**src/rtl/slow_clk_meter_if.sv**
```systemverilog
// Measurement result channel for slow_clk_meter: valid/ready handshake
// carrying the measured period and high time in fast-clock cycles.
interface slow_clk_meter_if #(
    parameter int unsigned CNT_W = 28
) ();
    logic             meas_valid;
    logic             meas_ready;
    logic [CNT_W-1:0] period;
    logic [CNT_W-1:0] high_time;

    modport master (
        output meas_valid,
        output period,
        output high_time,
        input  meas_ready
    );

    modport slave (
        input  meas_valid,
        input  period,
        input  high_time,
        output meas_ready
    );
endinterface

```
**src/rtl/slow_clk_meter.sv**
```systemverilog
// Period / high-time meter for an asynchronous slow clock, sampled in the
// fast clk domain. Results leave on a valid/ready channel; locked, timeout
// and overrun flag the input's health.
// Optional feature macro: DUTY_CHECK_EN adds a registered duty_ok output
// (|2*high_time - period| <= 1), updated together with period.
module slow_clk_meter #(
    parameter int unsigned CNT_W       = 28,
    parameter int unsigned TIMEOUT     = 200000000,
    parameter int unsigned SYNC_STAGES = 2
) (
    input  logic             clk,
    input  logic             rst_n,
    input  logic             slow_clk_in,
    slow_clk_meter_if.master meas,
    output logic             locked,
    output logic             timeout,
`ifdef DUTY_CHECK_EN
    output logic             duty_ok,
`endif
    output logic             overrun
);

    localparam logic [CNT_W-1:0] TimeoutCnt = CNT_W'(TIMEOUT);
    localparam logic [CNT_W-1:0] CntOne     = CNT_W'(1);

    typedef enum logic [1:0] {
        StIdle,
        StMeasHigh,
        StMeasLow
    } state_e;

    logic [SYNC_STAGES-1:0] sync_q, sync_d;
    logic                   hist_q, hist_d;
    state_e                 state_q, state_d;
    logic [CNT_W-1:0]       cnt_q, cnt_d;
    logic [CNT_W-1:0]       hi_hold_q, hi_hold_d;
    logic [CNT_W-1:0]       period_q, period_d;
    logic [CNT_W-1:0]       high_time_q, high_time_d;
    logic                   meas_valid_q, meas_valid_d;
    logic                   locked_q, locked_d;
    logic                   timeout_q, timeout_d;
    logic                   overrun_q, overrun_d;

    logic                   sync_bit;
    logic                   rise;
    logic                   fall;
    logic [CNT_W-1:0]       cnt_inc;
    logic                   new_meas;
    logic                   to_fire;

`ifdef DUTY_CHECK_EN
    logic                   duty_ok_q, duty_ok_d;
    logic [CNT_W:0]         two_hi;
    logic [CNT_W:0]         per_ext;
    logic [CNT_W:0]         duty_diff;
    logic                   duty_hit;
`endif

    // Synchroniser shift and edge history feeding the edge detector.
    always_comb begin
        sync_d   = {sync_q[SYNC_STAGES-2:0], slow_clk_in};
        hist_d   = sync_q[SYNC_STAGES-1];
        sync_bit = sync_q[SYNC_STAGES-1];
        rise     = sync_bit & ~hist_q;
        fall     = ~sync_bit & hist_q;
        // Saturate so the counter can never run past TIMEOUT and wrap.
        cnt_inc  = (cnt_q == TimeoutCnt) ? cnt_q : cnt_q + CntOne;
    end

`ifdef DUTY_CHECK_EN
    // Duty check on the result being captured this cycle (cnt_q, hi_hold_q).
    always_comb begin
        two_hi    = {hi_hold_q, 1'b0};
        per_ext   = {1'b0, cnt_q};
        duty_diff = (two_hi >= per_ext) ? (two_hi - per_ext) : (per_ext - two_hi);
        duty_hit  = (duty_diff <= (CNT_W+1)'(1));
    end
`endif

    // Measurement FSM, timeout and result handshake next-state.
    always_comb begin
        state_d      = state_q;
        cnt_d        = cnt_q;
        hi_hold_d    = hi_hold_q;
        period_d     = period_q;
        high_time_d  = high_time_q;
        meas_valid_d = meas_valid_q;
        locked_d     = locked_q;
        timeout_d    = 1'b0;
        overrun_d    = 1'b0;
        new_meas     = 1'b0;
        to_fire      = 1'b0;
`ifdef DUTY_CHECK_EN
        duty_ok_d    = duty_ok_q;
`endif

        case (state_q)
            StIdle: begin
                // First rise only arms the meter; falls are ignored here.
                if (rise) begin
                    cnt_d   = CntOne;
                    state_d = StMeasHigh;
                end
            end
            StMeasHigh: begin
                cnt_d = cnt_inc;
                if (fall) begin
                    hi_hold_d = cnt_q;
                    state_d   = StMeasLow;
                end else if (cnt_q == TimeoutCnt) begin
                    to_fire = 1'b1;
                end
            end
            StMeasLow: begin
                cnt_d = cnt_inc;
                if (rise) begin
                    new_meas = 1'b1;
                    cnt_d    = CntOne;
                    state_d  = StMeasHigh;
                end else if (cnt_q == TimeoutCnt) begin
                    to_fire = 1'b1;
                end
            end
            default: begin
                state_d = StIdle;
            end
        endcase

        if (to_fire) begin
            // Result registers and meas_valid are deliberately left alone.
            state_d   = StIdle;
            cnt_d     = cnt_q;
            locked_d  = 1'b0;
            timeout_d = 1'b1;
`ifdef DUTY_CHECK_EN
            duty_ok_d = 1'b0;
`endif
        end

        if (new_meas) begin
            period_d     = cnt_q;
            high_time_d  = hi_hold_q;
            meas_valid_d = 1'b1;
            locked_d     = 1'b1;
            overrun_d    = meas_valid_q & ~meas.meas_ready;
`ifdef DUTY_CHECK_EN
            duty_ok_d    = duty_hit;
`endif
        end else if (meas_valid_q && meas.meas_ready) begin
            meas_valid_d = 1'b0;
        end
    end

    // State registers, cleared asynchronously.
    always_ff @(posedge clk or negedge rst_n) begin
        if (!rst_n) begin
            sync_q       <= '0;
            hist_q       <= 1'b0;
            state_q      <= StIdle;
            cnt_q        <= '0;
            hi_hold_q    <= '0;
            period_q     <= '0;
            high_time_q  <= '0;
            meas_valid_q <= 1'b0;
            locked_q     <= 1'b0;
            timeout_q    <= 1'b0;
            overrun_q    <= 1'b0;
`ifdef DUTY_CHECK_EN
            duty_ok_q    <= 1'b0;
`endif
        end else begin
            sync_q       <= sync_d;
            hist_q       <= hist_d;
            state_q      <= state_d;
            cnt_q        <= cnt_d;
            hi_hold_q    <= hi_hold_d;
            period_q     <= period_d;
            high_time_q  <= high_time_d;
            meas_valid_q <= meas_valid_d;
            locked_q     <= locked_d;
            timeout_q    <= timeout_d;
            overrun_q    <= overrun_d;
`ifdef DUTY_CHECK_EN
            duty_ok_q    <= duty_ok_d;
`endif
        end
    end

    assign meas.meas_valid = meas_valid_q;
    assign meas.period     = period_q;
    assign meas.high_time  = high_time_q;
    assign locked          = locked_q;
    assign timeout         = timeout_q;
    assign overrun         = overrun_q;
`ifdef DUTY_CHECK_EN
    assign duty_ok         = duty_ok_q;
`endif

endmodule

```
**src/flat_wrapper.sv**
```systemverilog
// flat-port wrapper written by rule: the top's interface ports become plain ports
module slow_clk_meter_flat 
#(
    parameter int unsigned CNT_W       = 28,
    parameter int unsigned TIMEOUT     = 200000000,
    parameter int unsigned SYNC_STAGES = 2
)
  (clk, rst_n, slow_clk_in, locked, timeout, overrun, meas_meas_valid, meas_period, meas_high_time, meas_meas_ready);
  slow_clk_meter_if #(.CNT_W(CNT_W)) meas_i ();
  input  logic clk;
  input  logic rst_n;
  input  logic slow_clk_in;
  output logic locked;
  output logic timeout;
  output logic overrun;
  output wire logic [$bits(meas_i.meas_valid)-1:0] meas_meas_valid;
  output wire logic [$bits(meas_i.period)-1:0] meas_period;
  output wire logic [$bits(meas_i.high_time)-1:0] meas_high_time;
  input wire logic [$bits(meas_i.meas_ready)-1:0] meas_meas_ready;
  assign meas_meas_valid = meas_i.meas_valid;
  assign meas_period = meas_i.period;
  assign meas_high_time = meas_i.high_time;
  assign meas_i.meas_ready = meas_meas_ready;
  slow_clk_meter #(.CNT_W(CNT_W), .TIMEOUT(TIMEOUT), .SYNC_STAGES(SYNC_STAGES)) u_core (.clk(clk), .rst_n(rst_n), .slow_clk_in(slow_clk_in), .meas(meas_i), .locked(locked), .timeout(timeout), .overrun(overrun));
endmodule
```
**config.mk**
```make
export PLATFORM = asap7
export DESIGN_NAME = slow_clk_meter_flat
export DESIGN_NICKNAME = d
export VERILOG_FILES = /design/src/rtl/slow_clk_meter_if.sv /design/src/rtl/slow_clk_meter.sv /design/src/flat_wrapper.sv
export SDC_FILE = /design/constraint.sdc
export NUM_CORES = 1
export LEC_CHECK = 0
export BUFFER_PORTS_ARGS = -buffer_cell BUFx3_ASAP7_75t_R
export CAP_MARGIN = 20
export CELL_PAD_IN_SITES_DETAIL_PLACEMENT = 0
export CELL_PAD_IN_SITES_GLOBAL_PLACEMENT = 1
export CORE_UTILIZATION = 35
export CORNER = BC
export CTS_CLUSTER_DIAMETER = 5
export DETAILED_ROUTE_END_ITERATION = 10
export GPL_ROUTABILITY_DRIVEN = 1
export PLACE_DENSITY = 0.63
export SYNTH_ARGS = -nofsm -noshare
export SYNTH_HDL_FRONTEND = slang
export SYNTH_SLANG_ARGS = --single-unit
```
**constraint.sdc**
```tcl
# times in ps, capacitances in fF
create_clock -name clk -period 556 [get_ports clk]
set_clock_uncertainty 5 [all_clocks]
set_input_delay 0 -clock clk [delete_from_list [all_inputs] [get_ports clk]]
set_output_delay 0 -clock clk [all_outputs]
set_load 5 [all_outputs]
```
* Word-level counts from Yosys, hierarchy flattened
Cells that the tools add are included.
** Word-level totals
- Bits in latches :: 0
- Register bits after elaboration :: 121
- ROM bits :: 0
- Output and inout port bits :: 60
- Memories :: 0
- Bits in writable memories :: 0
- Word-level logic and storage cells :: 54
** Operators by class
- Muxes and demuxes :: 20
- Shifts and indexed selects :: 0
- Reductions and logical operators :: 9
- Divide/modulo/power cells :: 0
- Multiply operators :: 0
- Add/subtract/negate cells :: 1
- Order comparisons :: 0
- Bitwise logic cells :: 7
- Equal/unequal tests :: 6
** Operators with widths (number)
- 28-bit 2-to-1 mux :: 3
- 28-bit case mux with 3 select lines :: 1
- 28-bit by 1-bit adder with 28-bit output (second input constant) :: 1
- 28-bit equality test (second input constant) :: 1
- 1-bit 2-to-1 mux :: 11
- 2-bit 2-to-1 mux :: 3
- 3-bit by 1-bit inequality test with 1-bit output (second input constant) :: 2
- 1-bit inverter :: 4
- 2-bit case mux with 2 select lines :: 1
- 2-bit AND reduction :: 2
- 2-bit nonzero test :: 2
- 1-bit bitwise AND :: 3
- 3-bit AND reduction :: 1
- 3-bit nonzero test :: 1
- 2-bit by 1-bit equality test with 1-bit output (second input constant) :: 1
- 2-bit equality test (second input constant) :: 1
- 2-bit logical NOT :: 1
- 2-bit by 1-bit inequality test with 1-bit output (second input constant) :: 1
- 1-bit case mux with 2 select lines :: 1
- 2-bit OR reduction :: 1
- 1-bit logical AND :: 1

* Longest topological paths before layout
Gate-level depths: netlist (run 1).
- Depth after elaboration :: 6
- Gate-level depth with buffers :: 8

* Worst setup path before layout (run 1)
OpenSTA, ideal clock, no wires.
- Path type :: register to register
- Start point :: reg u_core.cnt_q[0]
- End point :: reg u_core.cnt_q[16]
- Cell stages (with the launch flop) :: 8
- Setup time :: 14.6 ps
- Setup slack :: 316.9 ps
- Data arrival time :: 219.5 ps
- Buffers on the path :: 1
- Clock period less this slack :: 239.1 ps
- Path through :: DFFASRHQNx1 -> BUFx6f -> OR4x1 -> OR4x1 -> OR2x2 -> OR4x1 -> XOR2x2 -> AND2x2
** Between the ends
- Longest elaborated chain between the ends :: 6
** Ends and longest elaborated chain
- start, declared :: RTL line slow_clk_meter.sv:35 : logic [CNT_W-1:0] cnt_q, cnt_d;
- start signal, assigned :: RTL line slow_clk_meter.sv:175 : cnt_q <= cnt_d;
- parallel branches: the longest is 6 deep, another holds 28-bit by 1-bit adder with 28-bit output
Parallel ways; which one is timed is not known.
A chain may end at the register's enable or synchronous reset.

* Final worst setup path (run 1)
- Start point :: reg u_core.state_q[0]
- End point :: reg u_core.high_time_q[4], in the netlist u_core.meas.high_time[4]
** Between the ends
- Longest elaborated chain between the ends :: 2
** Ends and longest elaborated chain
- start, declared :: RTL line slow_clk_meter.sv:34 : state_e state_q, state_d;
- start signal, assigned :: RTL line slow_clk_meter.sv:159 : state_q <= StIdle;
- start signal, assigned :: RTL line slow_clk_meter.sv:174 : state_q <= state_d;
- 2-bit equality test :: RTL line slow_clk_meter.sv:97 : case (state_q)
- 1-bit 2-to-1 mux :: RTL line slow_clk_meter.sv:97
- end signal, assigned :: RTL line slow_clk_meter.sv:178 : high_time_q <= high_time_d;
- end, declared :: RTL line slow_clk_meter.sv:38 : logic [CNT_W-1:0] high_time_q, high_time_d;
Every way passes these cells.

==> implementation parameters, run 1 <==
Parameter                              Value

STA
  Fin crit period ... 317 ps
  Final setup viols ... 0
  Final Hold Viols ... 0
  Worst slack on hold paths ... 3.76 ps
  Sum of negative setup slack ... 0 ps
  RSZ-0062 raised after global routing ... no
  Remaining max-slew budget at the tightest pin ... 37.0%
  Measured slew at the worst slew-check pin ... 202 ps
  Final max-slew violation count ... 0
  Max Clock Freq ... 3160 MHz
  Tcrit/Tclk final ... 57.0%

Pwr
  Clock network power share ... 26.4%
  NetSw ... 524 uW
  Share of total power in combinational logic ... 37.6%
  Internal portion of total power ... 1.04 mW
  Total power per unit cell area ... 15600 nW/um^2
  Pleak ... 47.4 nW
  Flop pwr share ... 36.0%
  Worst IR drop on VDD ... 0.00358 V
  Net switching fraction of the power ... 33.5%

Die
  Count of boundary I/O pins ... 64
  Die W ... 17.2 microns
  Standard-cell row count ... 56
  Starting density of the core ... 35.3%
  Area of the core ... 229 sq um
  Die Ht ... 17.2 microns
  Area enclosed by the die boundary ... 296 sq um

Drt
  Routed Antenna Nets ... 0
  Via count ... 5096
  Number of DRC markers after the initial detailed-route iteration ... 85
  Vias per Instance ... 6.09
  Number of remaining DRC errors ... 0
  Detailed-route wire length ... 1540 microns
  Routed len/inst ... 1.84 microns
  First-pass iteration count of the detailed router ... 3

Clocking
  TritonCTS clock tree ... built
  Sinks on Clock Net ... 121
  Number of buffers created by CTS ... 17
  Clock latency on the worst-skew pair ... 65 ps
  Clock input transition at the sequential cells of the worst setup and hold paths ... 11 ps
  Number of instances resized during post-cts repair ... 0
  Clock root buffer master ... BUFx4_ASAP7_75t_R
  Number of buffers between clock root and the deepest sink ... 2
  CTS H-Tree Depth ... 4

Synthesis
  Top flip-flop cell by instance count after synthesis ... DFFASRHQNx1_ASAP7_75t_R
  Fraction of registers with async set or reset after synthesis ... 100%
  Synthesized instance count ... 523
  Cell types with the highest counts after synthesis ... DFFASRHQNx1_ASAP7_75t_R, INVx1_ASAP7_75t_R, NAND2x1_ASAP7_75t_R, OA21x2_ASAP7_75t_R, AND2x2_ASAP7_75t_R
  Portion of synthesized cell area occupied by the leading cell type ... 56.7%
  Top cells by area in the synthesized netlist ... DFFASRHQNx1_ASAP7_75t_R, OA21x2_ASAP7_75t_R, NAND2x1_ASAP7_75t_R, INVx1_ASAP7_75t_R, AOI21x1_ASAP7_75t_R
  Sequential area share after synthesis ... 56.7%
  Synth warnings ... 1
  Synth area leader ... DFFASRHQNx1_ASAP7_75t_R
  Most frequently used cell type in the post-synthesis netlist ... DFFASRHQNx1_ASAP7_75t_R
  Library cells used by synthesis ... 28
  Post-synthesis sequential element count ... 121
  Total standard cell area after synthesis ... 80.9 sq um
  Mapped Avg Cell Area ... 0.155 sq um

Layout
  Count of placed standard cells in the final layout, fillers left out ... 837
  Fraction of layout cells with a size suffix above 1 ... 32.7%
  Area growth from synthesis to final layout ... 23.8%
  Final standard cell area without fillers ... 100 sq um
  Antenna cells ... 0
  Net total in the final layout ... 716

Setup path
  Startpoint type of the worst setup path ... flip-flop
  Crit-path max FO ... 106
  Classification of the worst setup path ... reg2reg
  Peak per-stage delay on the critical path ... 86 ps
  Nature of the critical path endpoint ... flip-flop
  Reg-to-reg startpoint ... u_core.state_q[0]
  Chain of cells forming the critical path ... INVx1 > OR3x1 > NOR2x2 > BUFx6f > NAND2x1 > OA21x2
  Beginning of the critical path ... u_core.state_q[0]
  CP max stage cell ... OR3x1_ASAP7_75t_R
  CP arrival ... 359 ps
  Endpoint required time on the critical path ... 598 ps

Placed design
  Cell area after placement ... 92.5 sq um
  Post-DP HPWL ... 1010 microns
  Routability Congestion ... 0.539
  PortBufs ... 63
  Post-Place Cells ... 785

Global route
  GR Util All Layers ... 6.47%
  Leftover overflow at the end of global routing ... 0
  Number of global-route vias before repair ... 4654
  Global-route wire length before repair ... 2450 microns
  Maximum number of pins on one net before global-route repair ... 107

Status
  Result of the run ... finished clean

Job
  Number of max-capacitance violations reported ... 0

Hold path
  Startpoint of the lowest-slack hold path ... slow_clk_in
  Hold Crit Class ... in2reg
[per-layer routing]
| layer | routed length (microns) | up-vias | global-route usage (%) |
|---|---|---|---|
| M7 | 0 | - | 0 |
| M6 | 0 | 0 | 0 |
| M5 | 38 | 0 | 2.01 |
| M4 | 89 | 54 | 2.06 |
| M1 | - | 1925 | - |
| M3 | 746 | 210 | 12.4 |
| M2 | 666 | 2907 | 15.4 |
[kinds of logic after synthesis]
logic type,synth area share (%)
AOI/OAI and AO/OA,15.5
xor gates and xnor gates,1.42
buffers and inverters,7.47
DFF,56.7
other,0.0540
and+or+nand+nor,18.8
[area by class of cell]
class	count	area [sq um]
clock buffers	30	5.58
fillers	1165	129
multi-input cells	292	29.0
well taps	112	3.27
inverters	74	3.24
flip-flops and latches	121	45.9
repair buffers	85	7.70
tie cells	121	5.29
clock inverters	2	0.190
[through the flow]
stage | util, % | worst slack [ps] | total power [mW]
after floorplan | - | 317 | 0.998
after global placement | 40.3 | 254 | 1.16
after detailed placement | 40.3 | 252 | 1.16
after CTS | 43.3 | 248 | 1.57
after global routing | 43.7 | 224 | 1.61
final | 43.7 | 239 | 1.56
[final timing paths]
path	to	slack, ps	depth (start not counted)
setup / recovery	u_core.meas.high_time[4]	239	6
hold / removal	u_core.sync_q[0]	4	7
setup reg to reg	u_core.meas.high_time[4]	239	6
hold reg to reg	u_core.sync_q[1]	25	1
max in group asynchronous	u_core.cnt_q[13]	457	9
min in group asynchronous	u_core.meas.high_time[2]	6	7
[power by group through the flow]
| stage | clock network, mW | logic [mW] | registers, mW |
|---|---|---|---|
| 2_1_floorplan | 0 | 0.450 | 0.547 |
| 3_3_place_gp | 0 | 0.585 | 0.570 |
| 3_5_place_dp | 0 | 0.586 | 0.571 |
| 4_1_cts | 0.417 | 0.591 | 0.565 |
| 5_1_grt | 0.428 | 0.614 | 0.571 |
| 6_report | 0.413 | 0.587 | 0.563 |
[worst max-delay path, delay by kind of cell, from the launching register on]
kind	cells	cell delay (ps)
buffers and inverters	2	53
AO/OA/AOI/OAI	1	19
flip-flops	1	51
AND/OR/NAND/NOR	3	131
[cell usage in the layout (no fill, tap or decap), types with 2 or more instances in the layout]
master                   synthesis  layout
XNOR2x1_ASAP7_75t_R              2       2
OA21x2_ASAP7_75t_R              65      65
BUFx12_ASAP7_75t_R               0       6
NAND2x1_ASAP7_75t_R             65      65
OR4x1_ASAP7_75t_R               11      11
BUFx2_ASAP7_75t_R               29      22
NOR2x1_ASAP7_75t_R               6       5
TIEHIx1_ASAP7_75t_R              1     121
AO21x1_ASAP7_75t_R               6       6
OR2x2_ASAP7_75t_R               11      11
AOI21x1_ASAP7_75t_R             23      23
BUFx8_ASAP7_75t_R                0       3
AND4x1_ASAP7_75t_R               5       5
OAI21x1_ASAP7_75t_R             16      16
XOR2x2_ASAP7_75t_R               5       5
BUFx10_ASAP7_75t_R               0      16
BUFx3_ASAP7_75t_R                3      64
OA211x2_ASAP7_75t_R              6       6
DFFASRHQNx1_ASAP7_75t_R        121     121
AND3x1_ASAP7_75t_R              16      16
OR3x1_ASAP7_75t_R               17      17
BUFx16f_ASAP7_75t_R              0       2
AND2x2_ASAP7_75t_R              30      30
OR5x1_ASAP7_75t_R                2       2
INVx1_ASAP7_75t_R               74      74
[registers in the layout (all words and copies together), names as in the netlist]
signal,count
u_core.hist_q,1
u_core.sync_q,2
u_core.meas.high_time,28
u_core.hi_hold_q,28
u_core.meas.meas_valid,1
u_core.locked,1
u_core.overrun,1
u_core.timeout,1
u_core.state_q,2
u_core.cnt_q,28
u_core.meas.period,28
[what timing repair did]
action	in CTS	in global routing
endpoints found under the hold margin	75	12
hold buffers	16	2
setup buffers	0	0
endpoints found under the setup margin	0	0
No activity file was read; power rests on OpenSTA's default activity.
==> run 2: changes to the inputs <==
Clock period 556 ps to 317 ps, I/O delays scaled along.
==> implementation parameters, run 2 (synthesized netlist as in run 1, its figures left out) <==
Parameter                              Value

Placed design
  PortBufs ... 63 (unchanged)
  Routability Congestion ... 0.539 (about the same)
  Post-DP HPWL ... 1090 microns (+7.3%)
  Post-Place Cells ... 797 (+1.5%)

Hold path
  Hold Path Sink ... u_core.sync_q[0]
  Instance count along the most critical hold path ... 7 (unchanged)
  Startpoint of the lowest-slack hold path ... slow_clk_in
  Hold Crit Class ... in2reg

Drt
  Via count ... 5193 (+1.9%)
  M4 WL ... 81 microns (-9.0%)
  Detail Route M3 WL ... 779 microns (+4.4%)
  Routed Antenna Nets ... 0 (unchanged)
  Routed length on M2 ... 685 microns (+2.9%)
  Vias per Instance ... 6.15 (+0.94%)
  Detailed-route wire length ... 1590 microns (+3.0%)
  Number of DRC markers after the initial detailed-route iteration ... 93 (+9.4%)
  First-pass iteration count of the detailed router ... 4 (+1)
  Number of remaining DRC errors ... 0 (unchanged)
  Routed len/inst ... 1.88 microns (+2.0%)
  Top routing layer used ... M5

Layout
  Area occupied by registers ... 45.9 sq um (unchanged)
  Layout fillers ... 1151 (-1.2%)
  Net total in the final layout ... 726 (+1.4%)
  Fraction of layout cells with a size suffix above 1 ... 33.4% (+0.73 points)
  Antenna cells ... 0 (unchanged)
  Area growth from synthesis to final layout ... 23.8% (unchanged)
  Multi-input gate area ... 29.0 sq um (unchanged)
  Commonest non-fill, non-tap cells in the layout ... DFFASRHQNx1_ASAP7_75t_R, TIEHIx1_ASAP7_75t_R, BUFx3_ASAP7_75t_R
  Count of placed standard cells in the final layout, fillers left out ... 845 (+0.96%)

Pwr
  Total power per unit cell area ... 26900 nW/um^2 (+73%)
  Pleak ... 47.6 nW (+0.38%)
  Worst IR drop on VDD ... 0.00639 V (+78%)

Clocking
  Sinks on Clock Net ... 121 (unchanged)
  TritonCTS clock tree ... built
  Clock root buffer master ... BUFx4_ASAP7_75t_R
  Clock input transition at the sequential cells of the worst setup and hold paths ... 11 ps (about the same)
  CTS H-Tree Depth ... 4 (unchanged)
  Number of buffers between clock root and the deepest sink ... 2 (unchanged)
  Number of buffers created by CTS ... 17 (unchanged)
  Post-CTS setup buffer count ... 0 (unchanged)
  Clock latency on the worst-skew pair ... 62 ps (-3 ps)

Die
  Area of the core ... 229 sq um (unchanged)
  Die W ... 17.2 microns (unchanged)
  Starting density of the core ... 35.3% (unchanged)
  Die Ht ... 17.2 microns (unchanged)
  Count of boundary I/O pins ... 64 (unchanged)
  Standard-cell row count ... 56 (unchanged)
  Area enclosed by the die boundary ... 296 sq um (unchanged)

Global route
  GR Util All Layers ... 6.70% (+0.24 points)
  Number of global-route vias before repair ... 4840 (+4.0%)
  Maximum number of pins on one net before global-route repair ... 58 (-46%)
  Leftover overflow at the end of global routing ... 0 (unchanged)
  Global-route wire length before repair ... 2530 microns (+3.1%)

Setup path
  Classification of the worst setup path ... reg2reg
  Reg-to-reg startpoint ... u_core.cnt_q[2]
  Endpoint required time on the critical path ... 359 ps (-240 ps)
  Dominant delay contributor by cell family on the critical path ... simple AND/OR/NAND/NOR gates
  Cell type with the highest occurrence count on the critical path ... OR4x1_ASAP7_75t_R
  Setup slack of the most critical reg-to-reg path ... 40 ps (-199 ps)
  Nature of the critical path endpoint ... flip-flop
  Depth of the most critical reg-to-reg path ... 6 (unchanged)
  Chain of cells forming the critical path ... OR4x1 > OR4x1 > OR2x2 > OR4x1 > XOR2x2 > AND2x2
  Worst reg2reg endpoint ... u_core.cnt_q[16]
  Peak per-stage delay on the critical path ... 58 ps (-28 ps)
  Crit-path max FO ... 12 (-89%)
  CP arrival ... 319 ps (-41 ps)
  Startpoint type of the worst setup path ... flip-flop
  CP max stage cell ... DFFASRHQNx1_ASAP7_75t_R
  Sum of buffers and inverters on the critical path ... 0 (-2)

Job
  Number of max-capacitance violations reported ... 0 (unchanged)

STA
  Final max-slew violation count ... 0 (unchanged)
  Final Hold Viols ... 0 (unchanged)
  Remaining max-slew budget at the tightest pin ... 37.8% (+0.81 points)
  RSZ-0062 raised after global routing ... no
  Fin crit period ... 277 ps (-39.7 ps)
  Final setup viols ... 0 (unchanged)
  Sum of negative setup slack ... 0 ps (unchanged)
  Measured slew at the worst slew-check pin ... 199 ps (-2.60 ps)
  Tcrit/Tclk final ... 87.4% (+30 points)
  Max Clock Freq ... 3610 MHz (+14%)

Status
  Result of the run ... finished clean
run 2: worst max-delay path by stage:
| stage | start | depth (start not counted) | endpoint | slack, ps |
|---|---|---|---|---|
| 2_1_floorplan | u_core.cnt_q[0] | 7 | u_core.cnt_q[16] | 78 |
| 3_3_place_gp | u_core.cnt_q[2] | 6 | u_core.cnt_q[16] | 46 |
| 3_5_place_dp | u_core.cnt_q[2] | 6 | u_core.cnt_q[16] | 44 |
| 4_1_cts | u_core.cnt_q[2] | 6 | u_core.cnt_q[16] | 41 |
| 5_1_grt | u_core.cnt_q[2] | 6 | u_core.cnt_q[16] | 34 |
| 6_report | u_core.cnt_q[2] | 6 | u_core.cnt_q[16] | 40 |
run 2: what timing repair did:
action / 4_1_cts / 5_1_grt
hold buffers: 17 / 1
gates resized for setup: 0 / 0
endpoints found under the hold margin: 60 / 3
run 2: per-stage QoR:
stage	hold WS (ps)	total power, mW	utilization, %	area [sq um]	worst slack [ps]
after global placement	-4.65	2.03	40.8	93.6	45.9
after CTS	0.707	2.72	43.6	100	41.1
after global routing	1.92	2.79	43.7	100	33.5
after detailed placement	-4.72	2.04	40.8	93.6	44.0
after floorplan	-21.9	1.75	-	86.2	77.9
final	2.93	2.70	43.7	100	39.9
run 2: final cells by class:
type / count / share of cell area (%)
timing repair buffer: 95 / 8.15
tie: 121 / 5.28
tap: 112 / 3.26
multi-input combinational: 292 / 29.0
clock inverter: 4 / 0.335
sequential: 121 / 45.8
clock buffer: 26 / 4.96
inverter: 74 / 3.23
run 2: worst register-to-register path: stages (launching register included):
cell and delay [ps]:
DFFASRHQNx1_ASAP7_75t_R 58, OR4x1_ASAP7_75t_R 40, OR4x1_ASAP7_75t_R 53, OR2x2_ASAP7_75t_R 32, OR4x1_ASAP7_75t_R 34, XOR2x2_ASAP7_75t_R 28, AND2x2_ASAP7_75t_R 14
run 2: metal layers:
metal / GRT usage, % / vias to the layer above
M7: 0 / -
M6: 0 / 0
M5: 2.05 / 0
M4: 1.84 / 55
M3: 12.9 / 213
M2: 16.1 / 2982
M1: - / 1943
run 2: where the power goes:
part	switching [mW]	internal, mW
clock	0.238	0.439
combinational	0.567	0.485
sequential	0.119	0.852
